===== src/rtl/territory_cursor_ctrl_if.sv =====
// Keyboard/game-FSM side signals of the territory cursor controller.
// The slave modport is the controller; the master modport is whoever drives keys and accepts selections.
interface territory_cursor_ctrl_if #(
  parameter int unsigned IDX_W = 6
) ();
  logic             enable;
  logic [31:0]      keycode;
  logic             sel_ready;
  logic [IDX_W-1:0] cursor_idx;
  logic [IDX_W-1:0] prev_cursor_idx;
  logic             cursor_moved;
  logic             sel_valid;
  logic [IDX_W-1:0] sel_idx;
  logic             cancel;

  modport master (
    output enable, keycode, sel_ready,
    input  cursor_idx, prev_cursor_idx, cursor_moved, sel_valid, sel_idx, cancel
  );

  modport slave (
    input  enable, keycode, sel_ready,
    output cursor_idx, prev_cursor_idx, cursor_moved, sel_valid, sel_idx, cancel
  );
endinterface


===== src/rtl/territory_cursor_ctrl.sv =====
// Converts HID keycodes into territory cursor steps with hold-to-repeat, plus an Enter
// selection handed to the game FSM over valid/ready and an Escape cancel pulse.
module territory_cursor_ctrl #(
  parameter int unsigned NUM_TERR      = 42,
  parameter int unsigned IDX_W         = $clog2(NUM_TERR),
  parameter int unsigned REPEAT_DELAY  = 25000000,
  parameter int unsigned REPEAT_PERIOD = 5000000
) (
  input logic                    clk,
  input logic                    reset_n,
  territory_cursor_ctrl_if.slave bus
);

  localparam int unsigned CntMax = (REPEAT_DELAY > REPEAT_PERIOD) ? REPEAT_DELAY : REPEAT_PERIOD;
  localparam int unsigned CntW   = $clog2(CntMax + 1);
  localparam logic [IDX_W-1:0] LastIdx = IDX_W'(NUM_TERR - 1);

  typedef enum logic [1:0] {StIdle, StReady, StHold, StSelect} state_e;

  state_e           r_state_q, r_state_d;
  logic [31:0]      r_prev_key_q;
  logic [IDX_W-1:0] r_cursor_q, r_cursor_d;
  logic [IDX_W-1:0] r_prev_cursor_q, r_prev_cursor_d;
  logic [IDX_W-1:0] r_sel_idx_q, r_sel_idx_d;
  logic             r_sel_valid_q, r_sel_valid_d;
  logic             r_moved_q, r_moved_d;
  logic             r_cancel_q, r_cancel_d;
  logic [CntW-1:0]  r_cnt_q, r_cnt_d;

  logic w_held_next, w_held_prev, w_held_enter, w_held_esc;
  logic w_was_next, w_was_prev, w_was_enter, w_was_esc;
  logic w_new_next, w_new_prev, w_new_enter, w_new_esc;
  logic w_step, w_step_fwd;

  // Byte position within the HID report carries no meaning; any slot may hold a key.
  function automatic logic any_byte(input logic [31:0] kc, input logic [7:0] a,
                                    input logic [7:0] b, input logic [7:0] c);
    logic hit;
    hit = 1'b0;
    for (int i = 0; i < 4; i++) begin
      if (kc[8*i +: 8] == a || kc[8*i +: 8] == b || kc[8*i +: 8] == c) hit = 1'b1;
    end
    return hit;
  endfunction

  always_comb begin
    w_held_next  = any_byte(bus.keycode, 8'h4F, 8'h51, 8'h07);
    w_held_prev  = any_byte(bus.keycode, 8'h50, 8'h52, 8'h04);
    w_held_enter = any_byte(bus.keycode, 8'h28, 8'h28, 8'h28);
    w_held_esc   = any_byte(bus.keycode, 8'h29, 8'h29, 8'h29);
    w_was_next   = any_byte(r_prev_key_q, 8'h4F, 8'h51, 8'h07);
    w_was_prev   = any_byte(r_prev_key_q, 8'h50, 8'h52, 8'h04);
    w_was_enter  = any_byte(r_prev_key_q, 8'h28, 8'h28, 8'h28);
    w_was_esc    = any_byte(r_prev_key_q, 8'h29, 8'h29, 8'h29);
    w_new_next   = w_held_next  & ~w_was_next;
    w_new_prev   = w_held_prev  & ~w_was_prev;
    w_new_enter  = w_held_enter & ~w_was_enter;
    w_new_esc    = w_held_esc   & ~w_was_esc;
  end

  always_comb begin
    r_state_d       = r_state_q;
    r_cursor_d      = r_cursor_q;
    r_prev_cursor_d = r_prev_cursor_q;
    r_sel_idx_d     = r_sel_idx_q;
    r_sel_valid_d   = r_sel_valid_q;
    r_moved_d       = 1'b0;
    r_cancel_d      = 1'b0;
    r_cnt_d         = r_cnt_q;
    w_step          = 1'b0;
    w_step_fwd      = 1'b0;

    unique case (r_state_q)
      StIdle: begin
        if (bus.enable) r_state_d = StReady;
      end
      StSelect: begin
        if (bus.sel_ready) begin
          r_sel_valid_d = 1'b0;
          r_state_d     = bus.enable ? StReady : StIdle;
        end
      end
      StReady, StHold: begin
        if (!bus.enable) begin
          r_state_d = StIdle;
          r_cnt_d   = '0;
        end else if (w_new_enter) begin
          r_sel_idx_d   = r_cursor_q;
          r_sel_valid_d = 1'b1;
          r_cnt_d       = '0;
          r_state_d     = StSelect;
        end else if (w_new_esc) begin
          r_cancel_d = 1'b1;
        end else if (r_state_q == StReady) begin
          // Opposite directions pressed together cancel out.
          if (w_new_next ^ w_new_prev) begin
            w_step     = 1'b1;
            w_step_fwd = w_new_next;
            r_cnt_d    = CntW'(REPEAT_DELAY);
            r_state_d  = StHold;
          end
        end else if (w_held_next ^ w_held_prev) begin
          if (r_cnt_q == CntW'(1)) begin
            w_step     = 1'b1;
            w_step_fwd = w_held_next;
            r_cnt_d    = CntW'(REPEAT_PERIOD);
          end else begin
            r_cnt_d = r_cnt_q - CntW'(1);
          end
        end else begin
          r_cnt_d   = '0;
          r_state_d = StReady;
        end
      end
      default: r_state_d = StIdle;
    endcase

    if (w_step) begin
      r_prev_cursor_d = r_cursor_q;
      r_moved_d       = 1'b1;
      if (w_step_fwd) r_cursor_d = (r_cursor_q == LastIdx) ? '0 : r_cursor_q + IDX_W'(1);
      else            r_cursor_d = (r_cursor_q == '0) ? LastIdx : r_cursor_q - IDX_W'(1);
    end
  end

  always_ff @(posedge clk or negedge reset_n) begin
    if (!reset_n) begin
      r_state_q       <= StIdle;
      r_prev_key_q    <= '0;
      r_cursor_q      <= '0;
      r_prev_cursor_q <= '0;
      r_sel_idx_q     <= '0;
      r_sel_valid_q   <= 1'b0;
      r_moved_q       <= 1'b0;
      r_cancel_q      <= 1'b0;
      r_cnt_q         <= '0;
    end else begin
      r_state_q       <= r_state_d;
      r_prev_key_q    <= bus.keycode;
      r_cursor_q      <= r_cursor_d;
      r_prev_cursor_q <= r_prev_cursor_d;
      r_sel_idx_q     <= r_sel_idx_d;
      r_sel_valid_q   <= r_sel_valid_d;
      r_moved_q       <= r_moved_d;
      r_cancel_q      <= r_cancel_d;
      r_cnt_q         <= r_cnt_d;
    end
  end

  assign bus.cursor_idx      = r_cursor_q;
  assign bus.prev_cursor_idx = r_prev_cursor_q;
  assign bus.cursor_moved    = r_moved_q;
  assign bus.sel_valid       = r_sel_valid_q;
  assign bus.sel_idx         = r_sel_idx_q;
  assign bus.cancel          = r_cancel_q;

endmodule

===== src/flat_wrapper.sv =====
// flat-port wrapper written by rule: the top's interface ports become plain ports
module territory_cursor_ctrl_flat 
#(
  parameter int unsigned NUM_TERR      = 42,
  parameter int unsigned IDX_W         = $clog2(NUM_TERR),
  parameter int unsigned REPEAT_DELAY  = 25000000,
  parameter int unsigned REPEAT_PERIOD = 5000000
)
  (clk, reset_n, bus_enable, bus_keycode, bus_sel_ready, bus_cursor_idx, bus_prev_cursor_idx, bus_cursor_moved, bus_sel_valid, bus_sel_idx, bus_cancel);
  territory_cursor_ctrl_if #(.IDX_W(IDX_W)) bus_i ();
  input logic clk;
  input logic reset_n;
  input wire logic [$bits(bus_i.enable)-1:0] bus_enable;
  input wire logic [$bits(bus_i.keycode)-1:0] bus_keycode;
  input wire logic [$bits(bus_i.sel_ready)-1:0] bus_sel_ready;
  output wire logic [$bits(bus_i.cursor_idx)-1:0] bus_cursor_idx;
  output wire logic [$bits(bus_i.prev_cursor_idx)-1:0] bus_prev_cursor_idx;
  output wire logic [$bits(bus_i.cursor_moved)-1:0] bus_cursor_moved;
  output wire logic [$bits(bus_i.sel_valid)-1:0] bus_sel_valid;
  output wire logic [$bits(bus_i.sel_idx)-1:0] bus_sel_idx;
  output wire logic [$bits(bus_i.cancel)-1:0] bus_cancel;
  assign bus_i.enable = bus_enable;
  assign bus_i.keycode = bus_keycode;
  assign bus_i.sel_ready = bus_sel_ready;
  assign bus_cursor_idx = bus_i.cursor_idx;
  assign bus_prev_cursor_idx = bus_i.prev_cursor_idx;
  assign bus_cursor_moved = bus_i.cursor_moved;
  assign bus_sel_valid = bus_i.sel_valid;
  assign bus_sel_idx = bus_i.sel_idx;
  assign bus_cancel = bus_i.cancel;
  territory_cursor_ctrl #(.NUM_TERR(NUM_TERR), .IDX_W(IDX_W), .REPEAT_DELAY(REPEAT_DELAY), .REPEAT_PERIOD(REPEAT_PERIOD)) u_core (.clk(clk), .reset_n(reset_n), .bus(bus_i));
endmodule

===== config.mk =====
export PLATFORM = ihp-sg13g2
export DESIGN_NAME = territory_cursor_ctrl_flat
export DESIGN_NICKNAME = d
export VERILOG_FILES = /design/src/rtl/territory_cursor_ctrl_if.sv /design/src/rtl/territory_cursor_ctrl.sv /design/src/flat_wrapper.sv
export SDC_FILE = /design/constraint.sdc
export NUM_CORES = 1
export LEC_CHECK = 0
export BUFFER_PORTS_ARGS = -buffer_cell sg13g2_buf_2
export CAP_MARGIN = 20
export CORE_ASPECT_RATIO = 0.75
export CORE_UTILIZATION = 50
export DETAILED_ROUTE_END_ITERATION = 8
export PLACE_DENSITY = 0.81
export SYNTH_ARGS = -nofsm -noshare
export SYNTH_HDL_FRONTEND = slang
export SYNTH_SLANG_ARGS = --single-unit

===== constraint.sdc =====
create_clock -name clk -period 1.9 [get_ports clk]
set_input_delay 0.095 -clock clk [delete_from_list [all_inputs] [get_ports clk]]
set_output_delay 0.095 -clock clk [all_outputs]
set_load 0.01 [all_outputs]

After elaboration in Yosys (flattened, before gate mapping)
Index checks and enable logic that the tools add are counted.
{ "totals": {"input_bits": 36, "elab_cells": 217, "reg_bits": 80, "output_inout_bits": 21} }
{ "classes": {"addsub": 3, "bitwise": 10, "muxes": 77, "n_eq_ne": 78, "reduce_logical": 40} }
{ "op_table": {"columns": ["cell", "n"], "rows": [
  ["8-bit by 7-bit == test with 1-bit output, second input constant", 32],
  ["25-bit two-way mux", 7],
  ["8-bit by 3-bit == test with 1-bit output, second input constant", 16],
  ["8-bit by 6-bit == test with 1-bit output, second input constant", 16],
  ["1-bit two-way mux", 57],
  ["1-bit logical OR", 32],
  ["25-bit by 1-bit == test with 1-bit output, second input constant", 1],
  ["25-bit by 1-bit subtractor with 25-bit output, second input constant", 1],
  ["6-bit two-way mux", 3],
  ["2-bit two-way mux", 8],
  ["4-bit by 3-bit inequality test with 1-bit output, second input constant", 2],
  ["6-bit by 1-bit adder with 6-bit output, second input constant", 1],
  ["6-bit == test, second input constant", 1],
  ["6-bit zero test", 1],
  ["2-bit inequality test, second input constant", 3],
  ["2-bit one-hot mux with 3 select lines", 1],
  ["3-bit AND reduction", 2],
  ["6-bit by 1-bit subtractor with 6-bit output, second input constant", 1],
  ["5-bit by 3-bit inequality test with 1-bit output, second input constant", 1],
  ["5-bit by 4-bit inequality test with 1-bit output, second input constant", 1],
  ["5-bit AND reduction", 1],
  ["1-bit AND", 4],
  ["2-bit == test, second input constant", 2],
  ["1-bit inverter", 4],
  ["9 further kinds", 10]
]} }

Depth between registers and ports, before layout
Gate-level depths: netlist (run 1).
{ "logic_depth": {"depth_word": 17, "ltp_mapped": 11, "depth_no_buf": 10} }

Least setup slack after synthesis (run 1)
Ideal clock, no wire load.
{ "synth_path": {"path_type": "register to register", "from": "register u_core.r_prev_key_q[19]", "to": "register u_core.r_cursor_q[5], in the netlist u_core.bus.cursor_idx[5]", "required_time_ps": 1778, "arrival_time_ps": 1410, "setup_time_ps": 122, "setup_slack_ps": 368, "path_stages_with_launch": 10, "path_buffers": 0, "synth_period_minus_slack_ps": 1532, "cell_sequence": "dfrbpq_1 -> nor2b_2 -> nand4_1 -> nand4_1 -> o21ai_1 -> or4_1 -> a21oi_2 -> nand4_1 -> a21o_1 -> mux2_1"} }
{ "synth_between": {"elab_chain_cells": 15, "word_cells_on_any_way": 42, "cone_classes": "eq/ne (8); mux (21); bitwise (9); reduce/logical (4)"} }
{ "synth_rtl": {"columns": ["item", "line_no", "source"], "rows": [
  ["from (decl)", "territory_cursor_ctrl.sv:21", "logic [31:0] r_prev_key_q;"],
  ["from (signal assigned)", "territory_cursor_ctrl.sv:139", "r_prev_key_q <= bus.keycode;"],
  ["8-bit by 7-bit == test with 1-bit output", "territory_cursor_ctrl.sv:41", "if (kc[8*i +: 8] == a || kc[8*i +: 8] == b || kc[8*i +: 8] == c) hit = 1'b1;"],
  ["1-bit logical OR (2 in series)", "territory_cursor_ctrl.sv:41", null],
  ["1-bit two-way mux (2 in series)", "territory_cursor_ctrl.sv:41", null],
  ["1-bit inverter (on tied branches)", "territory_cursor_ctrl.sv:55, territory_cursor_ctrl.sv:56", null],
  ["1-bit AND (on tied branches)", "territory_cursor_ctrl.sv:55, territory_cursor_ctrl.sv:56", null],
  ["1-bit bitwise XOR", "territory_cursor_ctrl.sv:96", "if (w_new_next ^ w_new_prev) begin"],
  ["1-bit two-way mux", "territory_cursor_ctrl.sv:96", null],
  ["1-bit two-way mux", "territory_cursor_ctrl.sv:94", "end else if (r_state_q == StReady) begin"],
  ["1-bit two-way mux", "territory_cursor_ctrl.sv:92", "end else if (w_new_esc) begin"],
  ["1-bit two-way mux", "territory_cursor_ctrl.sv:87", "end else if (w_new_enter) begin"],
  ["1-bit two-way mux", "territory_cursor_ctrl.sv:84", "if (!bus.enable) begin"],
  ["1-bit two-way mux", "territory_cursor_ctrl.sv:73", "unique case (r_state_q)"],
  ["6-bit two-way mux", "territory_cursor_ctrl.sv:121", "if (w_step_fwd) r_cursor_d = (r_cursor_q == LastIdx) ? '0 : r_cursor_q + IDX_W'(1);"],
  ["to (signal assigned)", "territory_cursor_ctrl.sv:140", "r_cursor_q <= r_cursor_d;"],
  ["to (decl)", "territory_cursor_ctrl.sv:22", "logic [IDX_W-1:0] r_cursor_q, r_cursor_d;"]
]} }
Several ways; a longest one is shown, not always the timed one.
A chain may end at the register's enable or synchronous reset.

Final worst setup path (run 1)
{ "layout_path": {"from": "input port bus_keycode[26]", "to": "register u_core.r_cursor_q[1], in the netlist u_core.bus.cursor_idx[1]"} }
{ "layout_between": {"elab_chain_cells": 13, "word_cells_on_any_way": 38, "cone_classes": "eq/ne (8); mux (20); bitwise (6); reduce/logical (4)"} }
{ "layout_rtl": {"columns": ["item", "line_no", "source"], "rows": [
  ["from (decl)", "flat_wrapper.sv:14", "input wire logic [$bits(bus_i.keycode)-1:0] bus_keycode;"],
  ["8-bit by 7-bit == test with 1-bit output", "territory_cursor_ctrl.sv:41", null],
  ["1-bit logical OR (2 in series)", "territory_cursor_ctrl.sv:41", null],
  ["1-bit two-way mux", "territory_cursor_ctrl.sv:41", null],
  ["1-bit AND (on tied branches)", "territory_cursor_ctrl.sv:55, territory_cursor_ctrl.sv:56", null],
  ["1-bit bitwise XOR", "territory_cursor_ctrl.sv:96", null],
  ["1-bit two-way mux", "territory_cursor_ctrl.sv:96", null],
  ["1-bit two-way mux", "territory_cursor_ctrl.sv:94", null],
  ["1-bit two-way mux", "territory_cursor_ctrl.sv:92", null],
  ["1-bit two-way mux", "territory_cursor_ctrl.sv:87", null],
  ["1-bit two-way mux", "territory_cursor_ctrl.sv:84", null],
  ["1-bit two-way mux", "territory_cursor_ctrl.sv:73", null],
  ["6-bit two-way mux", "territory_cursor_ctrl.sv:121", null]
]} }
Several ways; a longest one is shown, not always the timed one.

==> reports/results.ini, run 1 <==
[floorplan]
die-width_microns=184.3
die_h_microns=147.0
nWellTaps=0
start_util_pct=51.26
die-area_sq_um=27090
placement_rows=29
placeableCoreArea_sq_um=16310
num_io_pins=57

[timing]
drv_fanout=1
hold_ws_ns=0.02877
setup_viol=0
slew_violations=0
post-route-min-period_ns=1.866
rsz0062_at_grt=true
hold_viol=0
fmaxAchievable_mhz=536.0
relSlewSlack_pct=87.22
worst_pin_slew_ns=0.3205
min_period_over_period_pct=98.19
fin_skew_ns=0.006650

[synth]
synth-seq-area-share_pct=46.88
ys_ff_latch=80
synthesis.area_sq_um=8361
synth_nets=558
synth_cells=522
syn_avg_cell_area_sq_um=16.02
yosys_warnings=1
synthDistinctLibCells=39

[power]
ir_drop_mv=8.947
p_seq_share_pct=47.1
comb_power_share_pct=22.5
swShare_pct=24.24
power.switching_mw=1.429
p_leak_nw=452.8
powerDensity_nw_per_um2=569.9
pwr-share-clk_pct=30.4
intPower_mw=4.466

[route]
wl_metal4_microns=1039
wl_metal2_microns=8844
routed_via_density=6.831
drtAntennaViolNets=0
wl_metal3_microns=7948
via_count=4481
firstDrtPassIters=4
drtIter0Drc=292
drt-total-wl_microns=17830
drc=0
post_drt_wl_per_cell_microns=27.19

[critical_path]
reg2reg_to=u_core.bus.cursor_idx[5]
rr_startpoint=u_core.r_prev_key_q[27]
rrSetupSlack_ns=0.08
path_buf_inv=3
crit_path_max_incr_delay_ns=0.36
end_kind=flip-flop
startpoint_type=input pin
crit_chain=dlygate4sd3_1 -> buf_2 -> nand3b_1 -> nor3_2 -> o21ai_1 -> and4_2 -> nor4_2 -> mux2_2 -> a21o_2 -> inv_2 -> mux2_1 -> nand2b_1
path_delay_family=simple AND/OR/NAND/NOR gates
r2r_cells=10
critPathSlowestCell=dlygate4sd3_1
crit_type=in2reg
crit_arrival_ns=2.04
cp_max_fo=7
required_ns=2.08

[grt]
grt_pass1_wl_microns=28630
grt_max_degree=17
antenna_found_initial=0
grt_use_total_pct=9.091
overflow=0
grt_pass1_vias=4435

[run_status]
outcome=finished with violations
violations=max-fanout violations

[cts]
clock_path_buffers=2
cts_sinks=80
numCtsBuffers=17
htree_levels=4
clk_pin_slew_worst_paths_ns=0.03
clk_latency_ns=0.30
cts_tree=done
root_buffer=buf_8

[worst_hold_path]
hold_path.class=in2reg
worstHoldStart=bus_sel_ready
hold_end=u_core.bus.sel_valid
hold_path_depth=3

[placed_design]
port-buffer-count=56
post-dp-hpwl_microns=12960
place.gp.congestion=0.5177

[finish]
n_antenna_cell=0
area_delta_synth_final_pct=23.72
postLayoutCoreUtil_pct=63.41
final_cell_mix=dfrbpq_1 (80), buf_2 (70), o21ai_1 (46)
nets=694
drive_gt1_share_pct=18.29
final_common_cell=dfrbpq_1

[run]
maxCapViolCount=0

## routing by layer
layer | up-vias | global-route usage (%) | part of all wire (%)
Metal1 | 2195 | - | -
Metal2 | 2084 | 23.03 | 50
Metal3 | 200 | 13.88 | 45
Metal4 | 2 | 0.4984 | 5.8
Metal5 | - | 0 | 0.011
## power by group through the flow
stage          sequential [mW]  combinational, mW  clock (mW)
4_1_cts                   2.78               1.27        1.82
2_1_floorplan             2.76              0.886           0
3_3_place_gp              2.78               1.17           0
3_5_place_dp              2.79               1.22           0
6_report                  2.78               1.33        1.79
5_1_grt                   2.80               1.47        1.88
## sequential cells by signal, indices dropped and copies added, names as in the netlist
name and count:
u_core.r_state_q 2, u_core.bus.prev_cursor_idx 6, u_core.r_prev_key_q 32, u_core.bus.cursor_moved 1
u_core.bus.sel_valid 1, u_core.bus.cancel 1, u_core.bus.cursor_idx 6, u_core.r_cnt_q 25
u_core.bus.sel_idx 6
## worst reg2reg max path, stage by stage, from the launching register on
cell      delay, ns
dfrbpq_1       0.22
and2_1         0.12
nand4_1        0.23
nand4_1        0.16
o21ai_1        0.11
or4_1          0.23
a21oi_2        0.11
buf_2          0.13
nand4_1        0.14
a21o_1         0.15
mux2_1         0.11
## per-stage QoR
step,total power [mW],setup slack [ns],cells,cell area (sq um),TNS (ns)
global route,6.151,-0.01613,656,10340,-0.07852
detailed placement,4.013,0.02902,599,8950,0
CTS,5.863,0.009863,649,10240,0
finish,5.895,0.03440,656,10340,0
global placement,3.955,0.09968,599,8950,0
floorplan,3.649,0.3678,522,8361,0
## area by class of cell
cell class                 count  area (sq um)
fill                         798          5968
timing repair buffer         133          1408
multi-input combinational    388          4059
inverter                      38         208.7
clock buffer                  17         749.3
sequential                    80          3919
## what timing repair did
item                                    CTS  global route
hold buffers                             33             0
hold endpoints to repair                 33             0
gates resized for setup                   0            13
setup buffers                             0             7
endpoints found under the setup margin    0            34
## synth_stat cells
| master | instances | area share, % |
|---|---|---|
| dfrbpq_1 | 80 | 47 |
| o21ai_1 | 46 | 5.0 |
| nor2_1 | 41 | 3.6 |
| inv_1 | 37 | 2.4 |
| nand4_1 | 28 | 3.6 |
| nor2b_1 | 26 | 2.8 |
| nand2_1 | 22 | 1.9 |
| nor3_1 | 22 | 2.4 |
| a21oi_1 | 21 | 2.3 |
| a21o_1 | 20 | 3.0 |
| nand2b_1 | 19 | 2.1 |
| nor4_1 | 17 | 2.2 |
| a22oi_1 | 15 | 1.9 |
| mux2_1 | 15 | 3.3 |
| nand3_1 | 15 | 1.6 |
| and2_1 | 12 | 1.3 |
| or2_1 | 10 | 1.1 |
| xnor2_1 | 8 | 1.4 |
| buf_1 | 6 | 0.52 |
| nand3b_1 | 6 | 0.91 |
| nor2_2 | 6 | 0.78 |
| or3_1 | 6 | 0.91 |
| and4_1 | 5 | 0.87 |
| or4_1 | 5 | 0.87 |
| buf_4 | 4 | 0.69 |
| buf_8 | 4 | 1.1 |
| nor4_2 | 4 | 1.0 |
| a21oi_2 | 3 | 0.52 |
| and3_1 | 3 | 0.46 |
| nor2b_2 | 3 | 0.46 |
| nor3_2 | 3 | 0.59 |
| buf_2 | 2 | 0.22 |
| xor2_1 | 2 | 0.35 |
| a21o_2 | 1 | 0.17 |
| a221oi_1 | 1 | 0.17 |
| and4_2 | 1 | 0.20 |
| inv_2 | 1 | 0.087 |
| nand2_2 | 1 | 0.13 |
| or2_2 | 1 | 0.13 |
## worst max path at each step
stage | start | end | cells past startpoint
after floorplan | u_core.r_prev_key_q[19] | u_core.bus.cursor_idx[5] | 9
after CTS | bus_keycode[22] | u_core.r_cnt_q[21] | 13
after global routing | bus_keycode[26] | u_core.r_cnt_q[21] | 13
final | bus_keycode[26] | u_core.bus.cursor_idx[1] | 12
after detailed placement | bus_keycode[5] | u_core.r_cnt_q[21] | 12
after global placement | bus_keycode[5] | u_core.bus.cursor_idx[1] | 11
## cells by family (layout without fill, tap and decap cells)
logic type / Yosys count / in the layout / synth area share [%]
DFF: 80 / 80 / 46.88
muxes: 15 / 15 / 3.255
xor gates and xnor gates: 10 / 10 / 1.736
buffers and inverters: 54 / 188 / 5.057
AOI/OAI and AO/OA: 107 / 107 / 13.12
and+or+nand+nor: 256 / 256 / 29.95
Note: power is estimated with default switching activity, not from simulation.
==> inputs of run 2 (changes only) <==
--- a/config.mk
+++ b/config.mk
@@ -10,7 +10,7 @@
 export CORE_ASPECT_RATIO = 0.75
 export CORE_UTILIZATION = 50
 export DETAILED_ROUTE_END_ITERATION = 8
-export PLACE_DENSITY = 0.81
+export PLACE_DENSITY_LB_ADDON = 0.05
 export SYNTH_ARGS = -nofsm -noshare
 export SYNTH_HDL_FRONTEND = slang
 export SYNTH_SLANG_ARGS = --single-unit
==> reports/results.ini, run 2 (synthesis gave the netlist of run 1 again) <==
[floorplan]
die-width_microns=184.3
placeableCoreArea_sq_um=16310
die-area_sq_um=27090
nWellTaps=0
num_io_pins=57
start_util_pct=51.26
placement_rows=29
die_h_microns=147.0

[cts]
numCtsBuffers=17
cts_sinks=80
cts_tree=done
clock_path_buffers=2
clk_pin_slew_worst_paths_ns=0.03
root_buffer=buf_8
htree_levels=4
clk_latency_ns=0.29

[critical_path]
cp_max_fo=7
end_kind=flip-flop
rr_startpoint=u_core.r_prev_key_q[17]
crit_arrival_ns=2.01
rrSetupSlack_ns=0.14
crit_path_start=bus_keycode[20]
required_ns=2.08
r2r_cells=10
startpoint_type=input pin
crit_type=in2reg
reg2reg_to=u_core.bus.cursor_idx[3]

[finish]
area_delta_synth_final_pct=24.80
top_regs=u_core.r_prev_key_q: 32 flops, u_core.r_cnt_q: 25 flops
nets=703
final_common_cell=dfrbpq_1
fin_area_sq_um=10430
largest_reg_flops=32
top_register=u_core.r_prev_key_q
drive_gt1_share_pct=16.99
postLayoutCoreUtil_pct=63.97
n_antenna_cell=0
final_cell_mix=dfrbpq_1 (80), buf_2 (62), o21ai_1 (46)

[run_status]
outcome=finished with violations
violations=max-fanout violations

[grt]
grt_pass1_wl_microns=26890
grt_use_total_pct=8.628
overflow=0
grt_max_degree=17
grt_pass1_vias=4326
antenna_found_initial=0

[placed_design]
place.gp.congestion=0.5131
dp_slack_ns=0.03341
placed_area_sq_um=8976
post-dp-hpwl_microns=12660
port-buffer-count=56

[route]
drtIter0Drc=389
drtAntennaViolNets=0
via_count=4295
routed_via_density=6.459
drc=0
post_drt_wl_per_cell_microns=25.48
drt-total-wl_microns=16950
firstDrtPassIters=4

[power]
ir_drop_mv=6.338
p_leak_nw=441.3
powerDensity_nw_per_um2=563.6

[timing]
setup_viol=0
min_period_over_period_pct=96.49
hold_ws_ns=0.03462
relSlewSlack_pct=89.40
drv_fanout=1
tns_ns=0
hold_viol=0
slew_violations=0
worst_pin_slew_ns=0.2659
post-route-min-period_ns=1.833
fmaxAchievable_mhz=545.5
fin_ws_ns=0.06667
fin_skew_ns=0.003648

[worst_hold_path]
worstHoldStart=bus_sel_ready
hold_end=u_core.bus.sel_valid
hold_path_depth=3
hold_path.class=in2reg

[run]
maxCapViolCount=0

[run 2: changes by cell type in the layout (fill, tap and decap cells not counted), moves of 2 or more]
cell | previous run | this run
and4_1 | 3 | 5
buf_1 | 29 | 42
buf_4 | 0 | 3
and4_2 | 3 | 1
buf_2 | 70 | 62
[run 2: metal layers]
| metal | global-route usage (%) | vias to the layer above | wire length, microns |
|---|---|---|---|
| Metal1 | - | 2205 | - |
| Metal5 | 0 | - | 19 |
| Metal2 | 20.07 | 1996 | 8355 |
| Metal4 | 0.2160 | 6 | 455 |
| Metal3 | 14.75 | 88 | 8117 |
[run 2: cell type report]
type / count / area [sq um]
clock buffer: 17 / 749.3
fill: 821 / 5877
inverter: 38 / 208.7
multi-input combinational: 388 / 4061
sequential: 80 / 3919
timing repair buffer: 142 / 1497
[run 2: stage by stage]
step / total power [mW] / instances
final: 5.881 / 665
after global routing: 6.153 / 665
after CTS: 5.844 / 653
after detailed placement: 3.986 / 603
after global placement: 3.968 / 603
after floorplan: 3.649 / 522
[run 2: how the worst max path moves through the flow]
stage                                         end  slack, ns  depth (start not counted)
global placement    u_core.bus.prev_cursor_idx[3]       0.09                         11
detailed placement  u_core.bus.prev_cursor_idx[3]       0.03                         11
floorplan                u_core.bus.cursor_idx[5]       0.37                          9
finish                   u_core.bus.cursor_idx[1]       0.07                         12
global route             u_core.bus.cursor_idx[1]      -0.04                         12
CTS                 u_core.bus.prev_cursor_idx[3]       0.02                         12
[run 2: timing repair]
item,CTS,global route
gates resized for setup,0,9
hold buffers,33,0
endpoints found under the hold margin,33,0
setup buffers,0,12
endpoints found under the setup margin,0,36
[run 2: power breakdown]
part	switching (mW)	internal, mW	total (mW)
logic	0.728	0.593	1.32
registers	0.140	2.63	2.77
clock network	0.531	1.26	1.79
[run 2: worst max-delay path, cell delays in order]
cell and delay (ns):
dlygate4sd3_1 0.35, buf_2 0.11, nand3b_1 0.18, nor4_2 0.17, a21oi_1 0.07, and4_1 0.14
nor4_2 0.15, mux2_2 0.25, a21o_2 0.18, inv_2 0.09, mux2_1 0.17, nand2b_1 0.08
